--- src/rtl/rs_dispatch_scheduler_pkg.sv ---
// Shared definitions for the four-entry reservation station: CDB field layout,
// unit encoding and per-entry state.
package rs_dispatch_scheduler_pkg;

  localparam int ENTRIES = 4;
  localparam int DATA_W  = 10;
  localparam int OP_W    = 3;
  localparam int TAG_W   = 2;

  localparam int CDB_DEST_HI = 15;
  localparam int CDB_DEST_LO = 13;
  localparam int CDB_TAG_HI  = 12;
  localparam int CDB_TAG_LO  = 11;
  localparam int CDB_UNIT    = 10;
  localparam int CDB_DATA_HI = 9;

  localparam logic [15:0] CDB_INVALID = 16'hFFFF;
  localparam logic        UNIT_ALU    = 1'b1;
  localparam logic        UNIT_LDSD   = 1'b0;

  typedef enum logic [1:0] {
    ST_FREE  = 2'd0,
    ST_WAIT  = 2'd1,
    ST_READY = 2'd2,
    ST_EXEC  = 2'd3
  } entry_state_e;

  typedef struct packed {
    logic [OP_W-1:0]   op;
    logic              unit;
    logic [2:0]        dest;
    logic              s1_rdy;
    logic [DATA_W-1:0] s1_val;
    logic [TAG_W-1:0]  s1_tag;
    logic              s2_rdy;
    logic [DATA_W-1:0] s2_val;
    logic [TAG_W-1:0]  s2_tag;
  } entry_t;

endpackage

--- src/rtl/rs_age_select.sv ---
// Oldest-ready picker: grants the ready entry whose rank beats every other
// ready entry; equal ranks fall back to the lower index.
module rs_age_select
  import rs_dispatch_scheduler_pkg::*;
#(
  parameter int N = ENTRIES
) (
  input  logic [N-1:0]            ready,
  input  logic [N-1:0][TAG_W-1:0] rank,
  output logic [N-1:0]            grant,
  output logic                    valid
);

  for (genvar gi = 0; gi < N; gi++) begin : g_cand
    logic [N-1:0] beats;
    for (genvar gj = 0; gj < N; gj++) begin : g_vs
      if (gi == gj) begin : g_self
        assign beats[gj] = 1'b1;
      end else if (gi < gj) begin : g_lo
        assign beats[gj] = !ready[gj] || (rank[gi] >= rank[gj]);
      end else begin : g_hi
        assign beats[gj] = !ready[gj] || (rank[gi] > rank[gj]);
      end
    end
    assign grant[gi] = ready[gi] && (&beats);
  end

  assign valid = |ready;

endmodule

--- src/rtl/rs_dispatch_scheduler.sv ---
// Four-entry reservation station: issue allocation, CDB operand snoop,
// oldest-first dispatch to ALU and load/store units, release on own CDB tag.
module rs_dispatch_scheduler
  import rs_dispatch_scheduler_pkg::*;
(
  input  logic              clock,
  input  logic              reset,
  input  logic              issue_valid,
  output logic              issue_ready,
  output logic [TAG_W-1:0]  issue_tag,
  input  logic [OP_W-1:0]   issue_op,
  input  logic              issue_unit,
  input  logic [2:0]        issue_dest,
  input  logic              issue_s1_rdy,
  input  logic              issue_s2_rdy,
  input  logic [DATA_W-1:0] issue_s1_val,
  input  logic [DATA_W-1:0] issue_s2_val,
  input  logic [TAG_W-1:0]  issue_s1_tag,
  input  logic [TAG_W-1:0]  issue_s2_tag,
  input  logic [15:0]       cdb,
  input  logic              alu_busy,
  input  logic              ldsd_busy,
  output logic              alu_valid,
  output logic              ldsd_valid,
  output logic [OP_W-1:0]   alu_op,
  output logic [OP_W-1:0]   ldsd_op,
  output logic [DATA_W-1:0] alu_a,
  output logic [DATA_W-1:0] alu_b,
  output logic [DATA_W-1:0] ldsd_a,
  output logic [DATA_W-1:0] ldsd_b,
  output logic [TAG_W-1:0]  alu_tag,
  output logic [TAG_W-1:0]  ldsd_tag,
  output logic [2:0]        alu_dest,
  output logic [2:0]        ldsd_dest
);

  entry_state_e                state_reg [ENTRIES];
  entry_state_e                state_next[ENTRIES];
  entry_t                      ent_reg   [ENTRIES];
  entry_t                      ent_next  [ENTRIES];
  logic [ENTRIES-1:0][TAG_W-1:0] rank_reg, rank_next;

  logic              cdb_valid;
  logic [TAG_W-1:0]  cdb_tag;
  logic [DATA_W-1:0] cdb_data;
  logic [ENTRIES-1:0] free_mask, alu_rdy_mask, ldsd_rdy_mask, alu_grant, ldsd_grant;
  logic alu_sel_valid, ldsd_sel_valid, alu_fire, ldsd_fire, issue_fire, freed_any;
  logic [TAG_W-1:0] freed_rank, alu_sel_tag, ldsd_sel_tag;
  entry_t alu_sel_ent, ldsd_sel_ent;

  assign cdb_valid = (cdb != CDB_INVALID);
  assign cdb_tag   = cdb[CDB_TAG_HI:CDB_TAG_LO];
  assign cdb_data  = cdb[CDB_DATA_HI:0];

  for (genvar gi = 0; gi < ENTRIES; gi++) begin : g_mask
    assign free_mask[gi]     = (state_reg[gi] == ST_FREE);
    assign alu_rdy_mask[gi]  = (state_reg[gi] == ST_READY) && (ent_reg[gi].unit == UNIT_ALU);
    assign ldsd_rdy_mask[gi] = (state_reg[gi] == ST_READY) && (ent_reg[gi].unit == UNIT_LDSD);
  end

  assign issue_ready = |free_mask;
  assign issue_fire  = issue_valid && issue_ready;
  assign freed_any   = cdb_valid && (state_reg[cdb_tag] == ST_EXEC);
  assign freed_rank  = rank_reg[cdb_tag];

  always_comb begin
    issue_tag = '0;
    for (int i = ENTRIES - 1; i >= 0; i--)
      if (free_mask[i]) issue_tag = TAG_W'(i);
  end

  rs_age_select #(.N(ENTRIES)) u_alu_sel (
    .ready(alu_rdy_mask), .rank(rank_reg), .grant(alu_grant), .valid(alu_sel_valid)
  );
  rs_age_select #(.N(ENTRIES)) u_ldsd_sel (
    .ready(ldsd_rdy_mask), .rank(rank_reg), .grant(ldsd_grant), .valid(ldsd_sel_valid)
  );

  assign alu_fire  = alu_sel_valid && !alu_busy;
  assign ldsd_fire = ldsd_sel_valid && !ldsd_busy;

  always_comb begin
    alu_sel_ent  = '0;
    alu_sel_tag  = '0;
    ldsd_sel_ent = '0;
    ldsd_sel_tag = '0;
    for (int i = 0; i < ENTRIES; i++) begin
      if (alu_grant[i]) begin
        alu_sel_ent = ent_reg[i];
        alu_sel_tag = TAG_W'(i);
      end
      if (ldsd_grant[i]) begin
        ldsd_sel_ent = ent_reg[i];
        ldsd_sel_tag = TAG_W'(i);
      end
    end
  end

  // Ranks stay a dense 0..n-1 ordering of live entries: a release shifts down
  // everything older than the released entry, so ranks never collide.
  always_comb begin
    logic [2:0] sum;
    for (int i = 0; i < ENTRIES; i++) begin
      state_next[i] = state_reg[i];
      ent_next[i]   = ent_reg[i];
      rank_next[i]  = rank_reg[i];
      sum           = {1'b0, rank_reg[i]} + {2'b0, issue_fire}
                    - {2'b0, (freed_any && (freed_rank < rank_reg[i]))};
      if (state_reg[i] != ST_FREE) rank_next[i] = (sum > 3'd3) ? 2'd3 : sum[1:0];
      case (state_reg[i])
        ST_FREE: begin
          if (issue_fire && (issue_tag == TAG_W'(i))) begin
            ent_next[i].op     = issue_op;
            ent_next[i].unit   = issue_unit;
            ent_next[i].dest   = issue_dest;
            ent_next[i].s1_tag = issue_s1_tag;
            ent_next[i].s2_tag = issue_s2_tag;
            ent_next[i].s1_rdy = issue_s1_rdy || (cdb_valid && (cdb_tag == issue_s1_tag));
            ent_next[i].s2_rdy = issue_s2_rdy || (cdb_valid && (cdb_tag == issue_s2_tag));
            ent_next[i].s1_val = issue_s1_rdy ? issue_s1_val : cdb_data;
            ent_next[i].s2_val = issue_s2_rdy ? issue_s2_val : cdb_data;
            rank_next[i]       = '0;
            state_next[i] = (ent_next[i].s1_rdy && ent_next[i].s2_rdy) ? ST_READY : ST_WAIT;
          end
        end
        ST_WAIT: begin
          if (!ent_reg[i].s1_rdy && cdb_valid && (cdb_tag == ent_reg[i].s1_tag)) begin
            ent_next[i].s1_rdy = 1'b1;
            ent_next[i].s1_val = cdb_data;
          end
          if (!ent_reg[i].s2_rdy && cdb_valid && (cdb_tag == ent_reg[i].s2_tag)) begin
            ent_next[i].s2_rdy = 1'b1;
            ent_next[i].s2_val = cdb_data;
          end
          if (ent_next[i].s1_rdy && ent_next[i].s2_rdy) state_next[i] = ST_READY;
        end
        ST_READY: begin
          if ((alu_fire && alu_grant[i]) || (ldsd_fire && ldsd_grant[i]))
            state_next[i] = ST_EXEC;
        end
        ST_EXEC: begin
          if (cdb_valid && (cdb_tag == TAG_W'(i))) state_next[i] = ST_FREE;
        end
        default: state_next[i] = ST_FREE;
      endcase
    end
  end

  always_ff @(posedge clock) begin
    if (reset) begin
      for (int i = 0; i < ENTRIES; i++) begin
        state_reg[i] <= ST_FREE;
        ent_reg[i]   <= '0;
      end
      rank_reg <= '0;
    end else begin
      for (int i = 0; i < ENTRIES; i++) begin
        state_reg[i] <= state_next[i];
        ent_reg[i]   <= ent_next[i];
      end
      rank_reg <= rank_next;
    end
  end

  always_ff @(posedge clock) begin
    if (reset) begin
      alu_valid  <= 1'b0;
      alu_op     <= '0;
      alu_a      <= '0;
      alu_b      <= '0;
      alu_tag    <= '0;
      alu_dest   <= '0;
      ldsd_valid <= 1'b0;
      ldsd_op    <= '0;
      ldsd_a     <= '0;
      ldsd_b     <= '0;
      ldsd_tag   <= '0;
      ldsd_dest  <= '0;
    end else begin
      alu_valid  <= alu_fire;
      ldsd_valid <= ldsd_fire;
      if (alu_fire) begin
        alu_op   <= alu_sel_ent.op;
        alu_a    <= alu_sel_ent.s1_val;
        alu_b    <= alu_sel_ent.s2_val;
        alu_tag  <= alu_sel_tag;
        alu_dest <= alu_sel_ent.dest;
      end
      if (ldsd_fire) begin
        ldsd_op   <= ldsd_sel_ent.op;
        ldsd_a    <= ldsd_sel_ent.s1_val;
        ldsd_b    <= ldsd_sel_ent.s2_val;
        ldsd_tag  <= ldsd_sel_tag;
        ldsd_dest <= ldsd_sel_ent.dest;
      end
    end
  end

endmodule

--- config.mk ---
export PLATFORM = asap7
export DESIGN_NAME = rs_dispatch_scheduler
export DESIGN_NICKNAME = d
export VERILOG_FILES = /design/src/rtl/rs_dispatch_scheduler_pkg.sv /design/src/rtl/rs_age_select.sv /design/src/rtl/rs_dispatch_scheduler.sv
export SDC_FILE = /design/constraint.sdc
export NUM_CORES = 1
export LEC_CHECK = 0
export ABC_CLOCK_PERIOD_IN_PS = 310
export BUFFER_PORTS_ARGS = -buffer_cell BUFx2_ASAP7_75t_R
export CAP_MARGIN = 30
export CORE_MARGIN = 2
export CORE_UTILIZATION = 30
export CORNER = BC
export CTS_BUF_LIST = BUFx4_ASAP7_75t_R
export DETAILED_ROUTE_END_ITERATION = 8
export SYNTH_ARGS = -nofsm -noshare
export SYNTH_HDL_FRONTEND = slang
export SYNTH_SLANG_ARGS = --single-unit
--- constraint.sdc ---
# times in ps, capacitances in fF
create_clock -name clock -period 310 [get_ports clock]
set_input_delay 15.5 -clock clock [delete_from_list [all_inputs] [get_ports clock]]
set_output_delay 15.5 -clock clock [all_outputs]
set_load 5 [all_outputs]
==> run_results.csv, run 1 <==
group,metric,value,unit
logic_synthesis,synth_seq_area_share,0.343,
logic_synthesis,synth_async_sr_flop_share,0,
logic_synthesis,netlist-cell-type-count,45,
status,status,"finished clean",
layout,largest_register_ff_count,132,
logic_synthesis,synthesis.instances,1339,
timing,worst_clk_skew,6.00,ps
drt,wire_per_inst,3.13,um
worst_setup_path,crit_type,"reg -> reg",
worst_setup_path,cp_cell_sequence,"INVx4 > AO22x2 > AND3x1 > OR4x1 > BUFx24 > OA211x2 > AOI21x1 > AO21x1",
logic_synthesis,synthesis.area,175,sq um
timing,grt_setup_unrepaired,"no",
grt,grt_first_pass_wirelength,7700,um
layout,finalNetCount,1553,
floorplanning,die_x,28.2,um
logic_synthesis,number_of_synthesized_register_bits,206,
power,power_leakage,123,nW
logic_synthesis,synth_comb_area_leader,"compound AO/OA/AOI/OAI gates",
drt,wirelength,5310,um
logic_synthesis,yosys.area_share.xor_xnor,0.0174,
layout,n_fill_cell,2696,
logic_synthesis,ys.warnings.count,1,
grt,number_of_global_route_vias_before_repair,12600,
floorplanning,rows,88,
grt,grt_use_total,0.0772,
clock_network,clk-insertion-delay-late,73,ps
drt,antenna_violating_nets_post_route,0,
clock_network,cts.repair_timing.setup_buffer_count,0,
logic_synthesis,syn_area_per_cell,0.131,sq um
timing,achievable-frequency,3.64,GHz
layout,diodes_inserted,0,
grt,grt_max_degree,43,
layout,post_route_cells_drive_above_1_share,0.418,
power,power.density,19900,nW/um^2
place,placedInstanceArea,183,sq um
place,place.gp.congestion,0.594,
worst_setup_path,regToRegEndpoint,"state_reg[1][0]$_SDFFE_PP0P_",
place,post-place-cells,1558,
clock_network,clock-sinks,206,
logic_synthesis,synth-compound-area-share,0.343,
worst_setup_path,startpoint_type,"flip-flop",
place,place_hpwl,3620,um
worst_setup_path,critical-path-slowest-cell,"DFFHQNx1",
hold_path,hold_class,"in -> reg",
timing,max_slew_margin,0.687,
drt,drt_iter0_markers,264,
drt,post_drt_via_cell_ratio,8.47,
layout,finish.instance_area,195,sq um
layout,fin_cells,1699,
logic_synthesis,post_synth_and_or_nand_nor_area_fraction,0.204,
clock_network,num_cts_buffers,39,
timing,final.setup.tns,0,ps
worst_setup_path,endpoint,"state_reg[1][0]$_SDFFE_PP0P_",
clock_network,cts.clk_slew.worst_paths,14,ps
timing,finalMaxSlewViolations,0,
drt,remaining_drc_errors,0,
floorplanning,die_area,794,sq um
layout,area.growth.synth_to_final,11.2,%
floorplanning,coreArea,572,sq um
worst_setup_path,critical_path.endpoint_type,"flip-flop",
floorplanning,ios,115,
clock_network,tritoncts_clock_tree,"done",
clock_network,cts.root.buffer_cell,"BUFx4",
timing,worst_slew_pin_slew,100,ps
timing,finalHoldViolations,0,
grt,grt_overflow_total,0,
run,cap_viol_max_count,0,
worst_setup_path,timing.rr.start,"rank_reg[7]$_SDFF_PP0_",
drt,drt_pre_antenna_iters,4,
timing,final_min_period_over_clock_period,0.886,
power,power.total,3.88,mW
drt,vias,14400,
timing,finalWorstPathRequiredPeriod,275,ps
logic_synthesis,yosys.area_share.adder,0.00150,
worst_setup_path,critical_path_arrival,338,ps
logic_synthesis,synthesis.nets,1393,
power,vdd.ir_drop.worst,0.00403,V
clock_network,clock_tree.htree_level_count,2,
worst_setup_path,worstRegToRegCells,8,
worst_setup_path,critPathRequiredTime,373,ps
place,port_buffers,114,
worst_setup_path,cp-startpoint,"rank_reg[7]$_SDFF_PP0_",
worst_setup_path,crit_path_max_incr_delay,66,ps
clock_network,clock_tree.buffer_depth,3,
worst_setup_path,crit_path_max_fanout,27,
floorplanning,floorplan.initialDensity,0.306,
logic_synthesis,synth_flop_cell,"DFFHQNx1",
worst_setup_path,regToRegSetupSlack,35,ps
floorplanning,chipHeight,28.2,um
timing,timing.final.setup_violations,0,
## worst min path at each step
stage | depth (start not counted) | endpoint | slack (ps) | start
floorplan | 2 | state_reg[0][0]$_SDFFE_PP0P_ | 21 | reset
global placement | 3 | ldsd_valid$_SDFF_PP0_ | 36 | ldsd_busy
detailed placement | 3 | ldsd_valid$_SDFF_PP0_ | 36 | ldsd_busy
CTS | 5 | ent_reg[1][22]$_SDFFE_PP0P_ | 0.05 | issue_s1_val[7]
global route | 5 | ent_reg[0][26]$_SDFFE_PP0P_ | 0.5 | issue_dest[0]
finish | 4 | rank_reg[2]$_SDFF_PP0_ | 4 | issue_valid
## power breakdown
part           total, mW  internal, mW  switching (mW)
combinational       1.48         0.645           0.836
clock              0.837         0.441           0.396
sequential          1.56          1.36           0.200
## worst max-delay path, delay by kind of cell (launching register included)
kind	cells	cell delay, ps
DFF	1	66
buffers and inverters	2	46
AOI/OAI and AO/OA	4	85
and+or+nand+nor	2	53
## cell usage in the layout (no fill, tap or decap), drive strengths merged, types with 4 or more instances in the layout
cell type / instances
AND2: 48
AND3: 38
AND4: 13
AND5: 4
AO21: 38
AO22: 68
AO221: 5
AO32: 22
AOI21: 14
AOI211: 7
BUF: 305
DFFHQN: 206
INV: 105
NAND2: 73
NOR2: 92
OA21: 95
OA211: 116
OAI21: 8
OAI22: 107
OR2: 19
OR3: 85
OR4: 17
XNOR2: 13
XOR2: 6
## synth_stat cells, drive strengths merged, types with 7 or more instances
cell | instances | area share
AOI211 | 7 | 0.0070
OAI22 | 107 | 0.089
OA21 | 95 | 0.055
AO22 | 68 | 0.051
OA211 | 116 | 0.077
OAI21 | 8 | 0.0053
OR4 | 17 | 0.0099
NAND2 | 73 | 0.036
DFFHQN | 206 | 0.34
INV | 97 | 0.026
OR3 | 85 | 0.043
AND3 | 38 | 0.019
AO21 | 38 | 0.019
AND4 | 13 | 0.0076
AOI21 | 14 | 0.0093
BUF | 129 | 0.066
NOR2 | 92 | 0.046
OR2 | 19 | 0.0095
AND2 | 48 | 0.025
AO32 | 22 | 0.015
XNOR2 | 13 | 0.012
## cell type report
type | instances | area (sq um) | area share
Clock inverter | 8 | 0.467 | 0.00239
Multi-Input combinational cell | 907 | 99.2 | 0.509
Inverter | 97 | 4.51 | 0.0231
Tap cell | 176 | 5.13 | 0.0263
Sequential cell | 206 | 60.1 | 0.308
Timing Repair Buffer | 248 | 19.7 | 0.101
Clock buffer | 57 | 5.82 | 0.0298
## per-layer routing
metal / global-route usage / wire, um / share of wire
M3: 0.147 / 2400 / 0.45
M6: 0 / 0 / 0
M7: 0 / 0 / 0
M5: 0.0252 / 252 / 0.047
M4: 0.0243 / 621 / 0.12
M2: 0.180 / 2040 / 0.38
## through the flow
step | worst slack [ps] | hold WS, ps | util
floorplan | 65.5 | 21.0 | -
global placement | 28.6 | 35.6 | 0.320
detailed placement | 42.2 | 35.9 | 0.320
CTS | 39.9 | 0.0456 | 0.341
global route | 29.5 | 0.467 | 0.341
finish | 35.4 | 4.29 | 0.341
## logic make-up (layout without fill, tap and decap cells)
| family | after synthesis | count (layout) |
|---|---|---|
| xor gates and xnor gates | 19 | 19 |
| and+or+nand+nor | 395 | 395 |
| adders and majority gates | 2 | 2 |
| AOI/OAI and AO/OA | 491 | 491 |
| DFF | 206 | 206 |
| buffers and inverters | 226 | 410 |
## repair_timing
action / 4_1_cts / 5_1_grt
resized for setup: 0 / 0
hold buffers: 76 / 0
hold endpoints to repair: 139 / 0
No activity file was read; power rests on OpenSTA's default activity.
==> run 2: changes to the inputs <==
SYNTH_HIERARCHICAL = 1   (was default)
SYNTH_MINIMUM_KEEP_SIZE = 0   (was default)
==> run 2 against run 1 <==
- fmax down 9.8%
- area after synthesis up 11%
- via count up 9.0%
==> run_results.csv, run 2 <==
group,metric,value,unit
status,status,"finished clean",
worst_setup_path,critical_path_arrival,360,ps
layout,layout_commonest_cell,"DFFHQNx1",
grt,grt_first_pass_wirelength,8000,um
drt,vias,15700,
grt,grt_max_degree,78,
layout,finalNetCount,1802,
layout,diodes_inserted,0,
place,port_buffers,114,
worst_setup_path,endpoint,"ldsd_a[4]$_SDFFE_PP0P_",
logic_synthesis,number_of_synthesized_register_bits,206,
worst_setup_path,regToRegEndpoint,"ldsd_a[4]$_SDFFE_PP0P_",
floorplanning,floorplan.initialDensity,0.305,
logic_synthesis,synthDominantCellAreaShare,0.308,
timing,finalMaxSlewViolations,0,
grt,grt_overflow_total,0,
logic_synthesis,synthesis.area,195,sq um
power,power_leakage,140,nW
clock_network,clock_tree.htree_level_count,2,
floorplanning,die_x,29.5,um
clock_network,tritoncts_clock_tree,"done",
worst_setup_path,critPathRequiredTime,366,ps
worst_setup_path,critical_path.endpoint_type,"flip-flop",
timing,finalWorstPathRequiredPeriod,304,ps
worst_setup_path,regToRegSetupSlack,6,ps
layout,n_fill_cell,3029,
logic_synthesis,post-synth-top-count-cell,"DFFHQNx1",
clock_network,cts.root.buffer_cell,"BUFx4",
clock_network,num_cts_buffers,38,
run,cap_viol_max_count,0,
timing,worst_slew_pin_slew,141,ps
floorplanning,ios,115,
timing,grt_setup_unrepaired,"no",
logic_synthesis,synth_seq_area_share,0.308,
place,placedInstanceArea,205,sq um
timing,timing.final.setup_violations,0,
timing,achievable-frequency,3.29,GHz
worst_setup_path,crit_path_max_fanout,22,
timing,final.setup.tns,0,ps
clock_network,clock-sinks,206,
worst_setup_path,cp-startpoint,"state_reg[3][1]$_SDFFE_PP0P_",
floorplanning,coreArea,639,sq um
drt,drt_pre_antenna_iters,4,
worst_setup_path,crit_type,"reg -> reg",
logic_synthesis,post-synth-top-area-cell,"DFFHQNx1",
drt,post_drt_via_cell_ratio,7.84,
timing,hold-worst-slack,6.01,ps
timing,final_min_period_over_clock_period,0.982,
clock_network,clock_tree.buffer_depth,3,
logic_synthesis,netlist-cell-type-count,45,
logic_synthesis,commonest_cells_in_the_synthesized_netlist,"206 x DFFHQNx1, 181 x INVx1, 136 x NOR2x1",
timing,finalHoldViolations,0,
logic_synthesis,ys.warnings.count,34,
logic_synthesis,synth.top_cells.by_area,"DFFHQNx1 31%, OA211x2 7.2%, OA21x2 6.4%",
power,vdd.ir_drop.worst,0.00552,V
clock_network,clk-insertion-delay-late,71,ps
logic_synthesis,synth_flop_cell,"DFFHQNx1",
worst_setup_path,startpoint_type,"flip-flop",
power,power.density,23300,nW/um^2
drt,wire_per_inst,2.70,um
layout,area.growth.synth_to_final,11.3,%
floorplanning,rows,93,
grt,grt_use_total,0.0720,
clock_network,cts.clk_slew.worst_paths,13,ps
floorplanning,die_area,869,sq um
layout,post_route_cells_drive_above_1_share,0.419,
logic_synthesis,synth_async_sr_flop_share,0,
logic_synthesis,synthesis.nets,1646,
worst_setup_path,worstRegToRegCells,13,
floorplanning,chipHeight,29.5,um
drt,remaining_drc_errors,0,
worst_setup_path,timing.rr.start,"state_reg[3][1]$_SDFFE_PP0P_",
layout,most-common-layout-cells,"206 x DFFHQNx1, 197 x BUFx2, 173 x INVx1",
grt,number_of_global_route_vias_before_repair,13600,
layout,finish.instance_area,217,sq um
logic_synthesis,synthesis.instances,1592,
drt,antenna_violating_nets_post_route,0,
place,place.gp.congestion,0.601,
drt,drt_iter0_markers,352,
logic_synthesis,syn_area_per_cell,0.122,sq um
timing,max_slew_margin,0.559,
hold_path,hold_class,"in -> reg",
drt,wirelength,5420,um
layout,largest_register_ff_count,132,
place,place_hpwl,3910,um
timing,worst_clk_skew,4.29,ps
[run 2: changes by cell type after synthesis, sizes merged, moves of 26 or more]
| cell | previous run | this run |
|---|---|---|
| AO221 | 5 | 62 |
| AND2 | 48 | 82 |
| BUF | 129 | 157 |
| NOR2 | 92 | 137 |
| INV | 97 | 187 |
| OAI22 | 107 | 3 |
| AOI211 | 7 | 58 |
| AO22 | 68 | 42 |
| OA21 | 95 | 123 |
[run 2: cell type report]
class,instances,area [sq um],area share
well taps,233,6.79,0.0313
inverters,187,8.41,0.0388
flip-flops and latches,206,60.1,0.277
repair buffers,273,21.8,0.100
multi-input cells,1042,114,0.526
clock inverters,14,0.846,0.00390
clock buffers,48,4.90,0.0226
[run 2: logic make-up (layout without fill, tap and decap cells)]
group,after synthesis,count (layout),synth area share
flops,206,206,0.308
simple gates,461,461,0.216
compound gates,560,560,0.353
buf+inv,344,522,0.106
xor+xnor,21,21,0.0174
[run 2: per-stage QoR]
step	total power, mW	setup slack [ps]	instances	utilization
6_report	5.06	5.70	2003	0.340
5_1_grt	5.23	0.427	2003	0.340
4_1_cts	5.05	3.78	1999	0.339
3_5_place_dp	4.26	10.2	1854	0.320
3_3_place_gp	4.24	14.1	1854	0.320
2_1_floorplan	3.88	-2.48	1592	-
[run 2: worst max-delay path, stage by stage (launching register included)]
cell	delay, ps
DFFHQNx1	41
INVx2	15
AND3x2	28
INVx1	14
OR3x1	22
OA211x2	26
AND4x2	21
BUFx6f	21
NOR2x1	10
AO221x1	18
INVx1	6
OR3x1	19
OA211x2	27
AOI211x1	11
[run 2: repair_timing]
item                                   in CTS  in global routing
hold buffers                               83                  0
endpoints found under the hold margin     144                  0
gates resized for setup                     0                 13
setup endpoints to repair                   0                 43
setup buffers                               0                  4
[run 2: worst min-delay path by stage]
stage	startpoint	endpoint	slack, ps	depth (start not counted)
floorplan	ldsd_busy	ldsd_valid$_SDFF_PP0_	23	2
global placement	ldsd_busy	ldsd_valid$_SDFF_PP0_	40	3
detailed placement	ldsd_busy	ldsd_valid$_SDFF_PP0_	40	3
CTS	cdb[12]	state_reg[2][1]$_SDFFE_PP0P_	0.3	5
global route	issue_s1_val[2]	ent_reg[1][17]$_SDFFE_PP0P_	0.002	5
finish	issue_dest[0]	ent_reg[0][26]$_SDFFE_PP0P_	6	5
[run 2: routing by layer]
metal  up-vias  track usage  routed length, um
M2        8554        0.185               2340
M4         119       0.0235                610
M3        1065        0.126               2290
M1        5957            -                  -
M7           -            0                  0
M6           0            0                  0
M5           0       0.0189                173
[run 2: power breakdown]
group	internal (mW)	switching, mW	total (mW)
sequential	1.49	0.216	1.70
combinational	1.17	1.42	2.59
clock	0.380	0.393	0.773
==> run 3: changes to the inputs <==
CORE_UTILIZATION = 35   (was 30)
==> run 3 against run 2 <==
- global-route usage rose by 0.80 points
- via count fell by 0.61%
- clock power rose by 3%
- largest cell class unchanged
- critical endpoint is now ldsd_a[0]$_SDFFE_PP0P_
- final cell count fell by 3.1%
- design area fell by 0.79%
- worst setup slack improved by 0.78 ps
- wire length fell by 2.3%
- clock skew rose by 1.1 ps
- highest routed layer unchanged
- hold slack got worse by 2.5 ps
- core utilization rose by 5.4 points
- non-clock buffer count fell by 2
==> run_results.csv, run 3 (synthesized netlist as in run 2, its figures left out) <==
group,metric,value,unit
timing,worst_slew_pin_slew,229,ps
floorplanning,die_area,762,sq um
layout,multiInputGateArea,114,sq um
power,vdd.ir_drop.worst,0.00536,V
drt,antenna_violating_nets_post_route,0,
floorplanning,die_x,27.6,um
run,cap_viol_max_count,0,
layout,sequential_cell_area_in_the_final_layout,60.1,sq um
timing,hold-worst-slack,3.47,ps
layout,n_fill_cell,2732,
timing,max_slew_margin,0.285,
timing,finalMaxSlewViolations,0,
worst_setup_path,critical_path_arrival,360,ps
floorplanning,floorplan.initialDensity,0.356,
layout,finalNetCount,1801,
floorplanning,chipHeight,27.6,um
drt,drt_pre_antenna_iters,4,
grt,number_of_global_route_vias_before_repair,13500,
floorplanning,rows,86,
clock_network,cts.clk_slew.worst_paths,14,ps
grt,grt_overflow_total,0,
timing,final_min_period_over_clock_period,0.979,
layout,most-common-layout-cells,"206 x DFFHQNx1, 197 x BUFx2, 177 x INVx1",
worst_setup_path,regToRegSetupSlack,6,ps
power,power.density,23600,nW/um^2
worst_setup_path,startpoint_type,"flip-flop",
clock_network,tritoncts_clock_tree,"done",
grt,grt_first_pass_wirelength,7830,um
layout,largest_register_ff_count,132,
clock_network,clk-insertion-delay-late,72,ps
worst_setup_path,crit_path_max_fanout,36,
timing,finalHoldViolations,0,
timing,grt_setup_unrepaired,"no",
clock_network,clock_tree.htree_level_count,2,
floorplanning,ios,115,
clock_network,cts.root.buffer_cell,"BUFx4",
power,power.clock.fraction,0.156,
power,p_sw_frac,0.396,
timing,timing.final.setup_violations,0,
layout,final_core_utilization,0.394,
drt,post_drt_via_cell_ratio,8.04,
power,power_leakage,139,nW
worst_setup_path,critPathRequiredTime,367,ps
worst_setup_path,critical-path-slowest-cell,"DFFHQNx1",
power,power.total,5.08,mW
drt,wire_per_inst,2.73,um
worst_setup_path,critical_path.top_delay_family,"simple AND/OR/NAND/NOR gates",
layout,area.growth.synth_to_final,10.5,%
timing,worst_clk_skew,5.35,ps
clock_network,clock-sinks,206,
drt,drt_iter0_markers,423,
power,internal-power,3.07,mW
worst_setup_path,crit_buf_inv,4,
floorplanning,coreArea,547,sq um
timing,finalWorstPathRequiredPeriod,304,ps
worst_setup_path,crit_path_max_incr_delay,41,ps
power,power_frac_comb,0.508,
worst_setup_path,cp_cell_sequence,"INVx2 > AND3x2 > INVx2 > OR3x1 > OA211x2 > AND4x2 > BUFx10 > NOR2x1 > AO221x1 > INVx1 > OR3x1 > OA211x2 > AOI211x1",
worst_setup_path,crit_type,"reg -> reg",
power,switching_power,2.01,mW
layout,layout_commonest_cell,"DFFHQNx1",
clock_network,num_cts_buffers,38,
grt,grt_max_degree,67,
timing,achievable-frequency,3.29,GHz
status,status,"finished clean",
grt,grt_use_total,0.0801,
layout,post_route_cells_drive_above_1_share,0.415,
drt,remaining_drc_errors,0,
layout,diodes_inserted,0,
power,power_frac_seq,0.336,
place,port_buffers,114,
place,place_hpwl,3810,um
hold_path,hold_class,"in -> reg",
timing,final.setup.tns,0,ps
clock_network,clock_tree.buffer_depth,3,
worst_setup_path,critical_path.endpoint_type,"flip-flop",
drt,wirelength,5300,um
place,place.gp.congestion,0.579,
drt,vias,15600,
-- run 3: cell count changes in the layout (fill, tap and decap cells not counted), sizes merged --
| cell | before | now |
|---|---|---|
| AND4 | 13 | 14 |
| BUF | 321 | 324 |
| INV | 201 | 195 |
-- run 3: worst paths after layout --
kind,from,endpoint,cells past startpoint
worst max-delay path,state_reg[3][1]$_SDFFE_PP0P_,ldsd_a[0]$_SDFFE_PP0P_,13
worst min-delay path,reset,rank_reg[6]$_SDFF_PP0_,5
worst min register to register,ldsd_dest[2]$_SDFFE_PP0P_,ldsd_dest[2]$_SDFFE_PP0P_,1
worst max register to register,state_reg[3][1]$_SDFFE_PP0P_,ldsd_a[0]$_SDFFE_PP0P_,13
-- run 3: area by class of cell --
cell class,instances,share of cell area
clock buffer,53,0.0251
clock inverter,8,0.00224
inverter,187,0.0388
multi-input combinational,1043,0.531
sequential,206,0.279
tap,172,0.0233
timing repair buffer,271,0.101
-- run 3: what timing repair did --
action / CTS / global route
setup endpoints to repair: 3 / 37
pin swaps: 1 / 0
cloned: 0 / 1
hold buffers: 83 / 0
resized for setup: 0 / 3
endpoints found under the hold margin: 145 / 0
setup buffers: 0 / 4
-- run 3: worst reg2reg max path: stages, from the launching register on --
cell and delay [ps]:
DFFHQNx1 41, INVx2 11, AND3x2 27, INVx2 10, OR3x1 20, OA211x2 25
AND4x2 19, BUFx10 23, NOR2x1 28, AO221x1 19, INVx1 6, OR3x1 20
OA211x2 28, AOI211x1 11
-- run 3: power groups by stage --
| stage | Clock (mW) | Combinational [mW] | Sequential [mW] |
|---|---|---|---|
| global placement | 0 | 2.51 | 1.74 |
| floorplan | 0 | 2.18 | 1.70 |
| detailed placement | 0 | 2.52 | 1.74 |
| finish | 0.793 | 2.58 | 1.70 |
| global route | 0.842 | 2.69 | 1.72 |
| CTS | 0.803 | 2.57 | 1.70 |
-- run 3: layer usage --
metal / routed length, um / vias to the layer above / part of all wire / global-route usage
M7: 0 / - / 0 / 0
M6: 0 / 0 / 0 / 0
M5: 147 / 0 / 0.028 / 0.0190
M4: 562 / 137 / 0.11 / 0.0249
M3: 2260 / 1003 / 0.43 / 0.141
M2: 2330 / 8504 / 0.44 / 0.207
M1: - / 5955 / - / -
-- run 3: stage by stage --
stage / setup WS (ps) / std cells / area (sq um)
finish: 6.48 / 1940 / 215
global route: 1.44 / 1940 / 215
global placement: 12.7 / 1791 / 203
detailed placement: 7.50 / 1791 / 203
floorplan: -2.48 / 1592 / 195
CTS: 0.784 / 1935 / 215
